### src/rtl/alu_decoder.sv
// ---------------------------------------------------------------------------
// alu_decoder
// ---------------------------------------------------------------------------
// Registered RISC-V ALU control decoder for the X-RISC core.
//
// Decodes the ALUOp class from the main decoder, together with the
// instruction fields funct3, opcode bit 5 and funct7 bit 5, into the 3-bit
// ALU operation select. The result is registered, so it appears one clock
// after the inputs are sampled. Unsupported encodings decode to 000 with
// the illegal flag set, so the outputs always carry a defined value.
//
// Build option:
//   ALU_DEC_EXT_EN  - when defined, the spare ALUOp=10 funct3 codes decode
//                     to xor (100), sll (001) and srl (101 with funct7b5=0).
//                     sra and sltu stay illegal. When undefined, these
//                     codes are illegal.
//
// Ports:
//   clk         in   rising-edge clock
//   reset       in   synchronous active-high reset
//   in_valid    in   decode inputs valid this cycle
//   ALUOp[1:0]  in   operation class from the main decoder
//   funct3[2:0] in   instruction bits [14:12]
//   opb5        in   opcode bit 5 (1 = R-type, 0 = I-type)
//   funct7b5    in   instruction bit 30
//   ALUControl  out  registered ALU operation select
//   out_valid   out  ALUControl/illegal hold a fresh decode
//   illegal     out  captured inputs were an unsupported encoding
// ---------------------------------------------------------------------------
module alu_decoder (
    input  logic       clk,
    input  logic       reset,
    input  logic       in_valid,
    input  logic [1:0] ALUOp,
    input  logic [2:0] funct3,
    input  logic       opb5,
    input  logic       funct7b5,
    output logic [2:0] ALUControl,
    output logic       out_valid,
    output logic       illegal
);

    // ALU operation select encodings
    localparam logic [2:0] ALU_ADD = 3'b000;
    localparam logic [2:0] ALU_SUB = 3'b001;
    localparam logic [2:0] ALU_AND = 3'b010;
    localparam logic [2:0] ALU_OR  = 3'b011;
    localparam logic [2:0] ALU_XOR = 3'b100;
    localparam logic [2:0] ALU_SLT = 3'b101;
    localparam logic [2:0] ALU_SLL = 3'b110;
    localparam logic [2:0] ALU_SRL = 3'b111;

    // ALUOp classes
    localparam logic [1:0] OP_MEM    = 2'b00;
    localparam logic [1:0] OP_BRANCH = 2'b01;
    localparam logic [1:0] OP_ARITH  = 2'b10;

    // funct3 codes under the arithmetic class
    localparam logic [2:0] F3_ADD = 3'b000;
    localparam logic [2:0] F3_SLT = 3'b010;
    localparam logic [2:0] F3_OR  = 3'b110;
    localparam logic [2:0] F3_AND = 3'b111;
`ifdef ALU_DEC_EXT_EN
    localparam logic [2:0] F3_XOR = 3'b100;
    localparam logic [2:0] F3_SLL = 3'b001;
    localparam logic [2:0] F3_SR  = 3'b101;
`endif

    logic [2:0] dec_ctrl;
    logic       dec_illegal;

    logic [2:0] ctrl_d,    ctrl_q;
    logic       illegal_d, illegal_q;
    logic       valid_d,   valid_q;

    // ------------------------------------------------------------------
    // Combinational decode. Every path that is not an explicitly supported
    // encoding falls to a default arm producing 000 + illegal, which also
    // catches unknown select values in simulation.
    // ------------------------------------------------------------------
    always_comb begin
        dec_ctrl    = ALU_ADD;
        dec_illegal = 1'b0;
        case (ALUOp)
            OP_MEM: begin
                dec_ctrl = ALU_ADD;
            end
            OP_BRANCH: begin
                dec_ctrl = ALU_SUB;
            end
            OP_ARITH: begin
                case (funct3)
                    F3_ADD: begin
                        // Only the R-type form with funct7b5 set is sub;
                        // addi ignores bit 30 since it is immediate data.
                        if (opb5 & funct7b5) begin
                            dec_ctrl = ALU_SUB;
                        end else begin
                            dec_ctrl = ALU_ADD;
                        end
                    end
                    F3_SLT: dec_ctrl = ALU_SLT;
                    F3_OR:  dec_ctrl = ALU_OR;
                    F3_AND: dec_ctrl = ALU_AND;
`ifdef ALU_DEC_EXT_EN
                    F3_XOR: dec_ctrl = ALU_XOR;
                    F3_SLL: dec_ctrl = ALU_SLL;
                    F3_SR: begin
                        // srl is supported; sra (funct7b5=1) is not.
                        if (!funct7b5) begin
                            dec_ctrl = ALU_SRL;
                        end else begin
                            dec_ctrl    = ALU_ADD;
                            dec_illegal = 1'b1;
                        end
                    end
`endif
                    default: begin
                        dec_ctrl    = ALU_ADD;
                        dec_illegal = 1'b1;
                    end
                endcase
            end
            default: begin
                dec_ctrl    = ALU_ADD;
                dec_illegal = 1'b1;
            end
        endcase
    end

    // ------------------------------------------------------------------
    // Output register next-state: capture on in_valid, otherwise hold the
    // last decode while out_valid drops.
    // ------------------------------------------------------------------
    always_comb begin
        ctrl_d    = ctrl_q;
        illegal_d = illegal_q;
        valid_d   = in_valid;
        if (in_valid) begin
            ctrl_d    = dec_ctrl;
            illegal_d = dec_illegal;
        end
    end

    always_ff @(posedge clk) begin
        if (reset) begin
            ctrl_q    <= ALU_ADD;
            illegal_q <= 1'b0;
            valid_q   <= 1'b0;
        end else begin
            ctrl_q    <= ctrl_d;
            illegal_q <= illegal_d;
            valid_q   <= valid_d;
        end
    end

    assign ALUControl = ctrl_q;
    assign illegal    = illegal_q;
    assign out_valid  = valid_q;

endmodule

### config.mk
export PLATFORM = ihp-sg13g2
export DESIGN_NAME = alu_decoder
export DESIGN_NICKNAME = d
export VERILOG_FILES = /design/src/rtl/alu_decoder.sv
export SDC_FILE = /design/constraint.sdc
export NUM_CORES = 1
export LEC_CHECK = 0
export BUFFER_PORTS_ARGS = -buffer_cell sg13g2_buf_4
export CORE_AREA = 24 24 87 90
export CTS_CLUSTER_SIZE = 6
export DETAILED_ROUTE_END_ITERATION = 7
export DIE_AREA = 0 0 111 114
export PLACE_DENSITY_LB_ADDON = 0.12
export SKIP_LAST_GASP = 1
export SLEW_MARGIN = 20
export SYNTH_ARGS = -nofsm -noshare
export SYNTH_HDL_FRONTEND = slang
export SYNTH_SLANG_ARGS = --single-unit
### constraint.sdc
create_clock -name clk -period 0.8 [get_ports clk]
set_input_delay 0.08 -clock clk [delete_from_list [all_inputs] [get_ports clk]]
set_output_delay 0.08 -clock clk [all_outputs]
set_load 0.02 [all_outputs]
After elaboration in Yosys (flattened, before gate mapping)
Cells that the tools add are included.
{"block": "op_classes", "n_addsub": 0, "mul": 0, "div_mod_pow": 0, "order_cmp": 0, "n_eq_ne": 5, "shifts": 0, "muxes": 5, "bitwise": 1, "reduce_logical": 4}
{"operator": "case mux 3 bit (4 select lines)", "n": 1}
{"operator": "== test 3 bit, second input constant", "n": 2}
{"operator": "case mux 3 bit (2 select lines)", "n": 1}
{"operator": "OR reduction 4 bit", "n": 1}
{"operator": "== test 3 x 2 -> 1 bit, second input constant", "n": 1}
{"operator": "logical NOT 3 bit", "n": 1}
{"operator": "== test 2 x 1 -> 1 bit, second input constant", "n": 1}
{"operator": "== test 2 bit, second input constant", "n": 1}
{"operator": "logical NOT 2 bit", "n": 1}
{"operator": "2-to-1 mux 1 bit", "n": 2}
{"operator": "case mux 1 bit (2 select lines)", "n": 1}
{"operator": "OR reduction 2 bit", "n": 1}
{"operator": "AND 1 bit", "n": 1}
{"block": "word_totals", "regBits": 5, "latch_bits": 0, "ram_bits": 0, "romBits": 0, "in_bits": 10, "out_inout_bits": 5, "wordCells": 18, "mem_count": 0}

Logic depth before layout (Yosys ltp)
Gate-level depths: netlist (run 1).
{"block": "logic_depth", "ltp_word": 4, "depth_mapped": 3, "mapped_depth_nobuf": 3}

Worst setup path before layout (run 1)
OpenSTA, ideal clock, no wires.
{"block": "synth_path", "kind": "reg2reg", "start": "register ALUControl[0] (netlist name)", "end": "register ctrl_q[0], in the netlist ALUControl[0]", "setup_ns": 0.128, "arrival_ns": 0.433, "required_ns": 0.672, "path_slack_ns": 0.239, "path_stages_with_launch": 4, "n_path_buf": 0, "period_less_slack_ns": 0.561, "cell_sequence": "dfrbpq_1 nor2b_1 a22oi_1 o21ai_1"}
{"element": "end signal: assignment", "line": "151", "text": "ctrl_q <= ctrl_d;"}
{"element": "end: declaration", "line": "72", "text": "logic [2:0] ctrl_d, ctrl_q;"}

==> reports/qor_table.md, run 1 <==
| Quantity | This run | Unit |
|---|---|---|
| Run status | finished, final reports clean | - |
| Count of different cell masters after synthesis | 15 | - |
| Vias per std cell | 5.13 | - |
| Setup slack of the critical path after layout | 0.266 | ns |
| Die footprint | 12700 | um2 |
| Most common library cell in the layout ignoring fill and taps | buf_4 | - |
| Cells taking the most area after synthesis | dfrbpq_1 (51%), nor2b_1 (9.5%), a21oi_1 (7.6%) | - |
| Global-route usage over all layers | 1.51 | % |
| Post-CTS setup buffer count | 0 | - |
| Maximum VDD drop | 1520 | uV |
| Clk slew on worst S/H paths | 0.04 | ns |
| P&R area growth vs syn | 55.3 | % |
| Clock skew | 0 | ns |
| Routed Antenna Nets | 0 | - |
| Count of buffers from port buffering | 14 | - |
| Number of buffers on the longest clock path | 2 | - |
| Kind of end point of the critical path | flip-flop | - |
| Residual DRC | 0 | - |
| Proportion of netlist area held by the largest area contributor | 51.1 | % |
| Crit path kind | reg -> reg | - |
| Final Slew Violations | 0 | - |
| Cts repair resizes | 0 | - |
| Buffer cell driving the clock tree root | buf_2 | - |
| Required time at the worst-slack endpoint | 0.81 | ns |
| Netlist area before placement | 479 | um2 |
| Power per cell area | 759 | nW/um2 |
| Antenna violations before repair | 0 | - |
| Cell with the largest stage delay on the worst path | dfrbpq_1 | - |
| Non-filler cells in the finished layout | 52 | - |
| Final setup violation count | 0 | - |
| Switch Pwr | 0.0957 | mW |
| Clock network fraction of design power | 24.7 | % |
| Post-route clock period utilization | 66.8 | % |
| Actual transition at the worst max-transition pin | 0.0911 | ns |
| Io pins | 15 | - |
| Largest area contributor in the netlist | dfrbpq_1 | - |
| Post-synthesis cell count | 30 | - |
| Setup WS pre-CTS | 0.181 | ns |
| Max Freq | 1870 | MHz |
| Placed Cells | 48 | - |
| Number of max-fanout violations in the final report | 0 | - |
| Worst Hold Class | in -> reg | - |
| Switching share of power | 16.9 | % |
| Die H | 114 | um |
| Largest incremental delay on the critical path | 0.19 | ns |
| Core occupancy in the finished layout | 19.6 | % |
| Endpoint arrival time on the critical path | 0.55 | ns |
| TritonCTS clock tree | done | - |
| Number of register bits inferred by synthesis | 5 | - |
| Source-to-sink clock delay at the later pin of the worst-skew pair | 0.14 | ns |
| Initial Utilization | 12.6 | % |
| Vias in the first global route | 298 | - |
| Number of DRC violations after detailed-routing iteration 0 | 11 | - |
| Maximum fanout along the worst path | 2 | - |
| Ordered cell list for the critical path | nor2b_1 > a22oi_1 > o21ai_1 | - |
| Sequential-to-total area share from yosys stat | 51.1 | % |
| Total internal power | 0.469 | mW |
| Hold violation count in the final report | 0 | - |
| Tap Cells | 0 | - |
| # fillers | 283 | - |
| Syn avg cell area | 16.0 | um2 |
| Detail-routed net length per standard cell | 23.9 | um |
| CTS Hold Buffers Added | 0 | - |
| Worst path bufs/invs | 0 | - |
| H-Tree Level Count | 1 | - |
| Ratio of cells with drive above 1 in the final layout | 34.6 | % |
| Part of the power in registers | 62.1 | % |
| Total vias in the final route | 267 | - |
| Site row count | 16 | - |
| Routability-driven placement congestion ratio | 0.498 | - |
| Relative slew slack | 96.4 | % |
| Placed wire-length estimate after detailed placement | 1090 | um |
| Width of the chip | 111 | um |
| Number of buffers created by CTS | 3 | - |
| Count of inserted antenna diode cells | 0 | - |
| NumNets Final | 63 | - |
| Largest net degree at the start of global routing | 9 | - |
| Clock sink count | 5 | - |
| Post-placement cell area | 711 | um2 |
| Worst hold slack | 0.0795 | ns |
| Max-cap violations | 0 | - |
| Largest delay share family, worst path | flip-flops | - |
| Fraction of power consumed by combinational cells | 13.2 | % |
| Unrepaired setup endpoints after global routing | no | - |
| Overflow left after global routing | 0 | - |
| Floorplan core area | 3800 | um2 |
| Number of iterations in the first detailed-routing pass | 2 | - |
| Dominant synthesized flop cell | dfrbpq_1 | - |
| Total wirelength of the detailed-routed design | 1240 | um |
| Post-route cell area | 744 | um2 |
| Top library cells by usage in the layout, fill and taps aside | buf_4 (14), dfrbpq_1 (5), tiehi (5), nor2b_1 (5), a21oi_1 (4) | - |
| Synth Warn # | 1 | - |
| Global-route wire length before repair | 1860 | um |
| Leakage component of the power | 194 | nW |
| Final Critical Period | 0.534 | ns |
| Final total negative setup slack | 0 | ns |
| CP Launch Type | flip-flop | - |
| Post-route total power | 0.565 | mW |
[power groups by stage]
stage	logic, mW	clock network [mW]	registers, mW
finish	0.0748	0.139	0.351
global route	0.0813	0.160	0.351
CTS	0.0758	0.147	0.350
detailed placement	0.0757	0	0.354
global placement	0.0761	0	0.355
floorplan	0.0234	0	0.359
[layer usage]
metal / vias up / GRT usage (%) / wire length (um)
Metal1: 147 / - / -
Metal2: 118 / 2.85 / 507
Metal3: 2 / 3.13 / 730
Metal4: 0 / 0 / 5
Metal5: - / 0 / 0
[kinds of logic after synthesis]
| group | Yosys count | share of synthesized area [%] |
|---|---|---|
| flip-flops | 5 | 51.1 |
| AO/OA/AOI/OAI | 7 | 13.6 |
| AND/OR/NAND/NOR | 16 | 32.6 |
| buffers and inverters | 1 | 1.14 |
| other | 1 | 1.52 |
[state kept, by name, indices dropped and copies added (netlist names)]
name,flops
ALUControl,3
illegal,1
out_valid,1
[worst paths after layout]
path	from	endpoint	slack, ns	depth (start not counted)
setup / recovery	ALUControl[0]$_SDFFE_PP0P_	ALUControl[0]$_SDFFE_PP0P_	0.27	3
hold / removal	reset	ALUControl[1]$_SDFFE_PP0P_	0.08	2
setup reg to reg	ALUControl[0]$_SDFFE_PP0P_	ALUControl[0]$_SDFFE_PP0P_	0.27	3
hold reg to reg	illegal$_SDFFE_PP0P_	illegal$_SDFFE_PP0P_	0.30	2
[synthesized netlist by cell type, drive strengths merged, types with 2 or more instances]
cell type  number
nand2b          2
nand3b          2
nor2b           6
o21ai           2
nand4           2
dfrbpq          5
a21oi           4
[area by class of cell]
| cell class | instances | area [um2] | share of cell area, % |
|---|---|---|---|
| clock buffers | 3 | 27.2 | 3.66 |
| flip-flops and latches | 5 | 245 | 32.9 |
| tie cells | 5 | 36.3 | 4.88 |
| clock inverters | 1 | 5.44 | 0.732 |
| inverters | 1 | 5.44 | 0.732 |
| repair buffers | 14 | 203 | 27.3 |
| multi-input cells | 23 | 221 | 29.8 |
No activity file was read; power rests on OpenSTA's default activity.
==> run 2, diff against run 1 <==
--- a/config.mk
+++ b/config.mk
@@ -5,6 +5,7 @@
 export SDC_FILE = /design/constraint.sdc
 export NUM_CORES = 1
 export LEC_CHECK = 0
+export ABC_AREA = 1
 export BUFFER_PORTS_ARGS = -buffer_cell sg13g2_buf_4
 export CORE_AREA = 24 24 87 90
 export CTS_CLUSTER_SIZE = 6
==> reports/qor_table.md, run 2 <==
| Quantity | This run | Unit | Change |
|---|---|---|---|
| Post-CTS setup buffer count | 0 | - | unchanged |
| Largest incremental delay on the critical path | 0.20 | ns | about the same |
| Overflow left after global routing | 0 | - | unchanged |
| Placed wire-length estimate after detailed placement | 1140 | um | +4.9% |
| Largest net degree at the start of global routing | 6 | - | -3 |
| Site row count | 16 | - | unchanged |
| Top library cells by usage in the layout, fill and taps aside | buf_4 (14), nand2_1 (12), inv_1 (6) | - |  |
| Number of iterations in the first detailed-routing pass | 2 | - | unchanged |
| Total internal power | 0.466 | mW | -0.69% |
| Ranking of synthesized cells by instance count | nand2_1 (12), dfrbpq_1 (5), inv_1 (5), a21oi_1 (4), nor2_2 (3) | - |  |
| Launch instance of the worst min-delay path | reset | - |  |
| Residual DRC | 0 | - | unchanged |
| CTS Hold Buffers Added | 0 | - | unchanged |
| Largest delay share family, worst path | flip-flops | - |  |
| Required time at the worst-slack endpoint | 0.72 | ns | -0.09 ns |
| Most common library cell in the layout ignoring fill and taps | buf_4 | - |  |
| Final total negative setup slack | 0 | ns | unchanged |
| Synth Warn # | 1 | - | unchanged |
| Relative slew slack | 96.1 | % | -0.30 points |
| Global-route usage over all layers | 1.64 | % | +0.12 points |
| Flip-flop count of the largest register after layout | 3 | - | unchanged |
| Netlist area before placement | 533 | um2 | +11% |
| Switching share of power | 19.4 | % | +2.4 points |
| Width of the chip | 111 | um | unchanged |
| Leakage component of the power | 189 | nW | -2.6% |
| Floorplan core area | 3800 | um2 | unchanged |
| Vias in the first global route | 325 | - | +9.1% |
| Total vias in the final route | 280 | - | +4.9% |
| Clock sink count | 5 | - | unchanged |
| Cell with the largest stage delay on the worst path | dfrbpq_1 | - |  |
| Antenna violations before repair | 0 | - | unchanged |
| Clock skew | 0 | ns | unchanged |
| Post-synthesis cell count | 40 | - | +33% |
| Number of DRC violations after detailed-routing iteration 0 | 5 | - | -6 |
| Final setup violation count | 0 | - | unchanged |
| NumNets Final | 73 | - | +16% |
| Final Slew Violations | 0 | - | unchanged |
| Io pins | 15 | - | unchanged |
| Hold Path Stages | 2 | - | unchanged |
| CP Launch Type | flip-flop | - |  |
| Global-route wire length before repair | 2040 | um | +10% |
| Max Freq | 1890 | MHz | +0.82% |
| Dominant synthesized flop cell | dfrbpq_1 | - |  |
| Tap Cells | 0 | - | unchanged |
| Non-filler cells in the finished layout | 62 | - | +19% |
| Maximum VDD drop | 1250 | uV | -18% |
| Logic depth of the worst register-to-register path | 2 | - | -1 |
| Cells taking the most area after synthesis | dfrbpq_1 (46%), nand2_1 (16%), a21oi_1 (6.8%) | - |  |
| Run status | finished, final reports clean | - |  |
| Hold violation count in the final report | 0 | - | unchanged |
| Source-to-sink clock delay at the later pin of the worst-skew pair | 0.14 | ns | about the same |
| Unrepaired setup endpoints after global routing | no | - |  |
| Worst r2r src | illegal$_SDFFE_PP0P_ | - |  |
| Post-placement cell area | 766 | um2 | +7.7% |
| Routability-driven placement congestion ratio | 0.498 | - | about the same |
| Number of max-fanout violations in the final report | 0 | - | unchanged |
| Number of buffers on the longest clock path | 2 | - | unchanged |
| Clk slew on worst S/H paths | 0.04 | ns | about the same |
| Actual transition at the worst max-transition pin | 0.0986 | ns | +0.00747 ns |
| Placed Cells | 58 | - | +21% |
| P&R area growth vs syn | 49.7 | % |  |
| Die footprint | 12700 | um2 | unchanged |
| Total wirelength of the detailed-routed design | 1350 | um | +8.4% |
| Fraction of power consumed by combinational cells | 13.7 | % | +0.5 points |
| Crit path kind | reg -> out | - |  |
| Setup slack of the most critical reg-to-reg path | 0.34 | ns | +0.07 ns |
| End point of the most critical hold path | illegal$_SDFFE_PP0P_ | - |  |
| Power per cell area | 724 | nW/um2 | -4.7% |
| Count of buffers from port buffering | 14 | - | unchanged |
| Sequential-to-total area share from yosys stat | 45.9 | % | -5.2 points |
| Count of inserted antenna diode cells | 0 | - | unchanged |
| Worst path bufs/invs | 1 | - | +1 |
| Final Critical Period | 0.530 | ns | -0.00434 ns |
| Proportion of netlist area held by the largest area contributor | 45.9 | % | -5.2 points |
| Count of different cell masters after synthesis | 14 | - | -1 |
| Post-route cell area | 798 | um2 | +7.3% |
| Routed Antenna Nets | 0 | - | unchanged |
| Clock network fraction of design power | 25.6 | % | +0.9 points |
| H-Tree Level Count | 1 | - | unchanged |
| Ordered cell list for the critical path | buf_4 | - |  |
| Endpoint arrival time on the critical path | 0.45 | ns | -0.10 ns |
| Switch Pwr | 0.112 | mW | +17% |
| Vias per std cell | 4.52 | - | -12% |
| Number of buffers created by CTS | 3 | - | unchanged |
| Number of register bits inferred by synthesis | 5 | - | unchanged |
| Cell with the most instances after synthesis | nand2_1 | - |  |
| Largest area contributor in the netlist | dfrbpq_1 | - |  |
| TritonCTS clock tree | done | - |  |
| Buffer cell driving the clock tree root | buf_2 | - |  |
| Max-cap violations | 0 | - | unchanged |
| Post-route clock period utilization | 66.2 | % | -0.54 points |
| Worst Hold Class | in -> reg | - |  |
| Maximum fanout along the worst path | 2 | - | unchanged |
| Part of the power in registers | 60.7 | % | -1.4 points |
| Detail-routed net length per standard cell | 21.7 | um | -9.0% |
| Syn avg cell area | 13.3 | um2 | -16% |
| Die H | 114 | um | unchanged |
| Kind of end point of the critical path | output port | - |  |
| Ratio of cells with drive above 1 in the final layout | 41.9 | % | +7.3 points |
| Cts repair resizes | 0 | - | unchanged |
| Core occupancy in the finished layout | 21.0 | % | +1.4 points |
| Initial Utilization | 14.0 | % | +1.4 points |
| Crit Reg-Reg Endpoint | illegal$_SDFFE_PP0P_ | - |  |
## run 2: layer usage
metal | GRT usage, % | routed length (um) | vias up
Metal1 | - | - | 163
Metal2 | 3.32 | 561 | 117
Metal3 | 3.21 | 787 | 0
Metal4 | 0 | 0 | 0
Metal5 | 0 | 0 | -
## run 2: area by class of cell
class	instances	area, um2
Fill cell	291	3000
Sequential cell	5	245
Multi-Input combinational cell	26	229
Timing Repair Buffer	14	203
Inverter	8	52.6
Tie cell	5	36.3
Clock buffer	3	27.2
Clock inverter	1	5.44
## run 2: how the worst max path moves through the flow
stage	cells after the start	slack (ns)	from	endpoint
2_1_floorplan	2	0.32	illegal$_SDFFE_PP0P_	illegal$_SDFFE_PP0P_
3_3_place_gp	7	0.22	funct7b5	ALUControl[0]$_SDFFE_PP0P_
3_5_place_dp	7	0.23	funct7b5	ALUControl[0]$_SDFFE_PP0P_
4_1_cts	1	0.26	ALUControl[0]$_SDFFE_PP0P_	ALUControl[0]
5_1_grt	1	0.23	ALUControl[0]$_SDFFE_PP0P_	ALUControl[0]
6_report	1	0.27	illegal$_SDFFE_PP0P_	illegal
## run 2: power groups by stage
| stage | Sequential (mW) | Combinational [mW] | Clock (mW) |
|---|---|---|---|
| finish | 0.351 | 0.0793 | 0.148 |
| global route | 0.351 | 0.0880 | 0.166 |
| CTS | 0.351 | 0.0809 | 0.154 |
| detailed placement | 0.355 | 0.0805 | 0 |
| global placement | 0.355 | 0.0816 | 0 |
| floorplan | 0.359 | 0.0249 | 0 |
## run 2: through the flow
step,setup WS [ns],hold slack [ns],power [mW]
floorplan,0.318,0.130,0.384
global placement,0.223,0.232,0.437
detailed placement,0.227,0.229,0.435
CTS,0.259,0.0703,0.585
global route,0.231,0.0663,0.605
finish,0.270,0.0709,0.578
## run 2: cell families (layout without fill, tap and decap cells)
| family | count (synthesis) | after routing | share of synthesized area [%] |
|---|---|---|---|
| other | 1 | 5 | 1.36 |
| buffers and inverters | 8 | 26 | 9.86 |
| and+or+nand+nor | 20 | 20 | 31.6 |
| DFF | 5 | 5 | 45.9 |
| AOI/OAI and AO/OA | 6 | 6 | 11.2 |
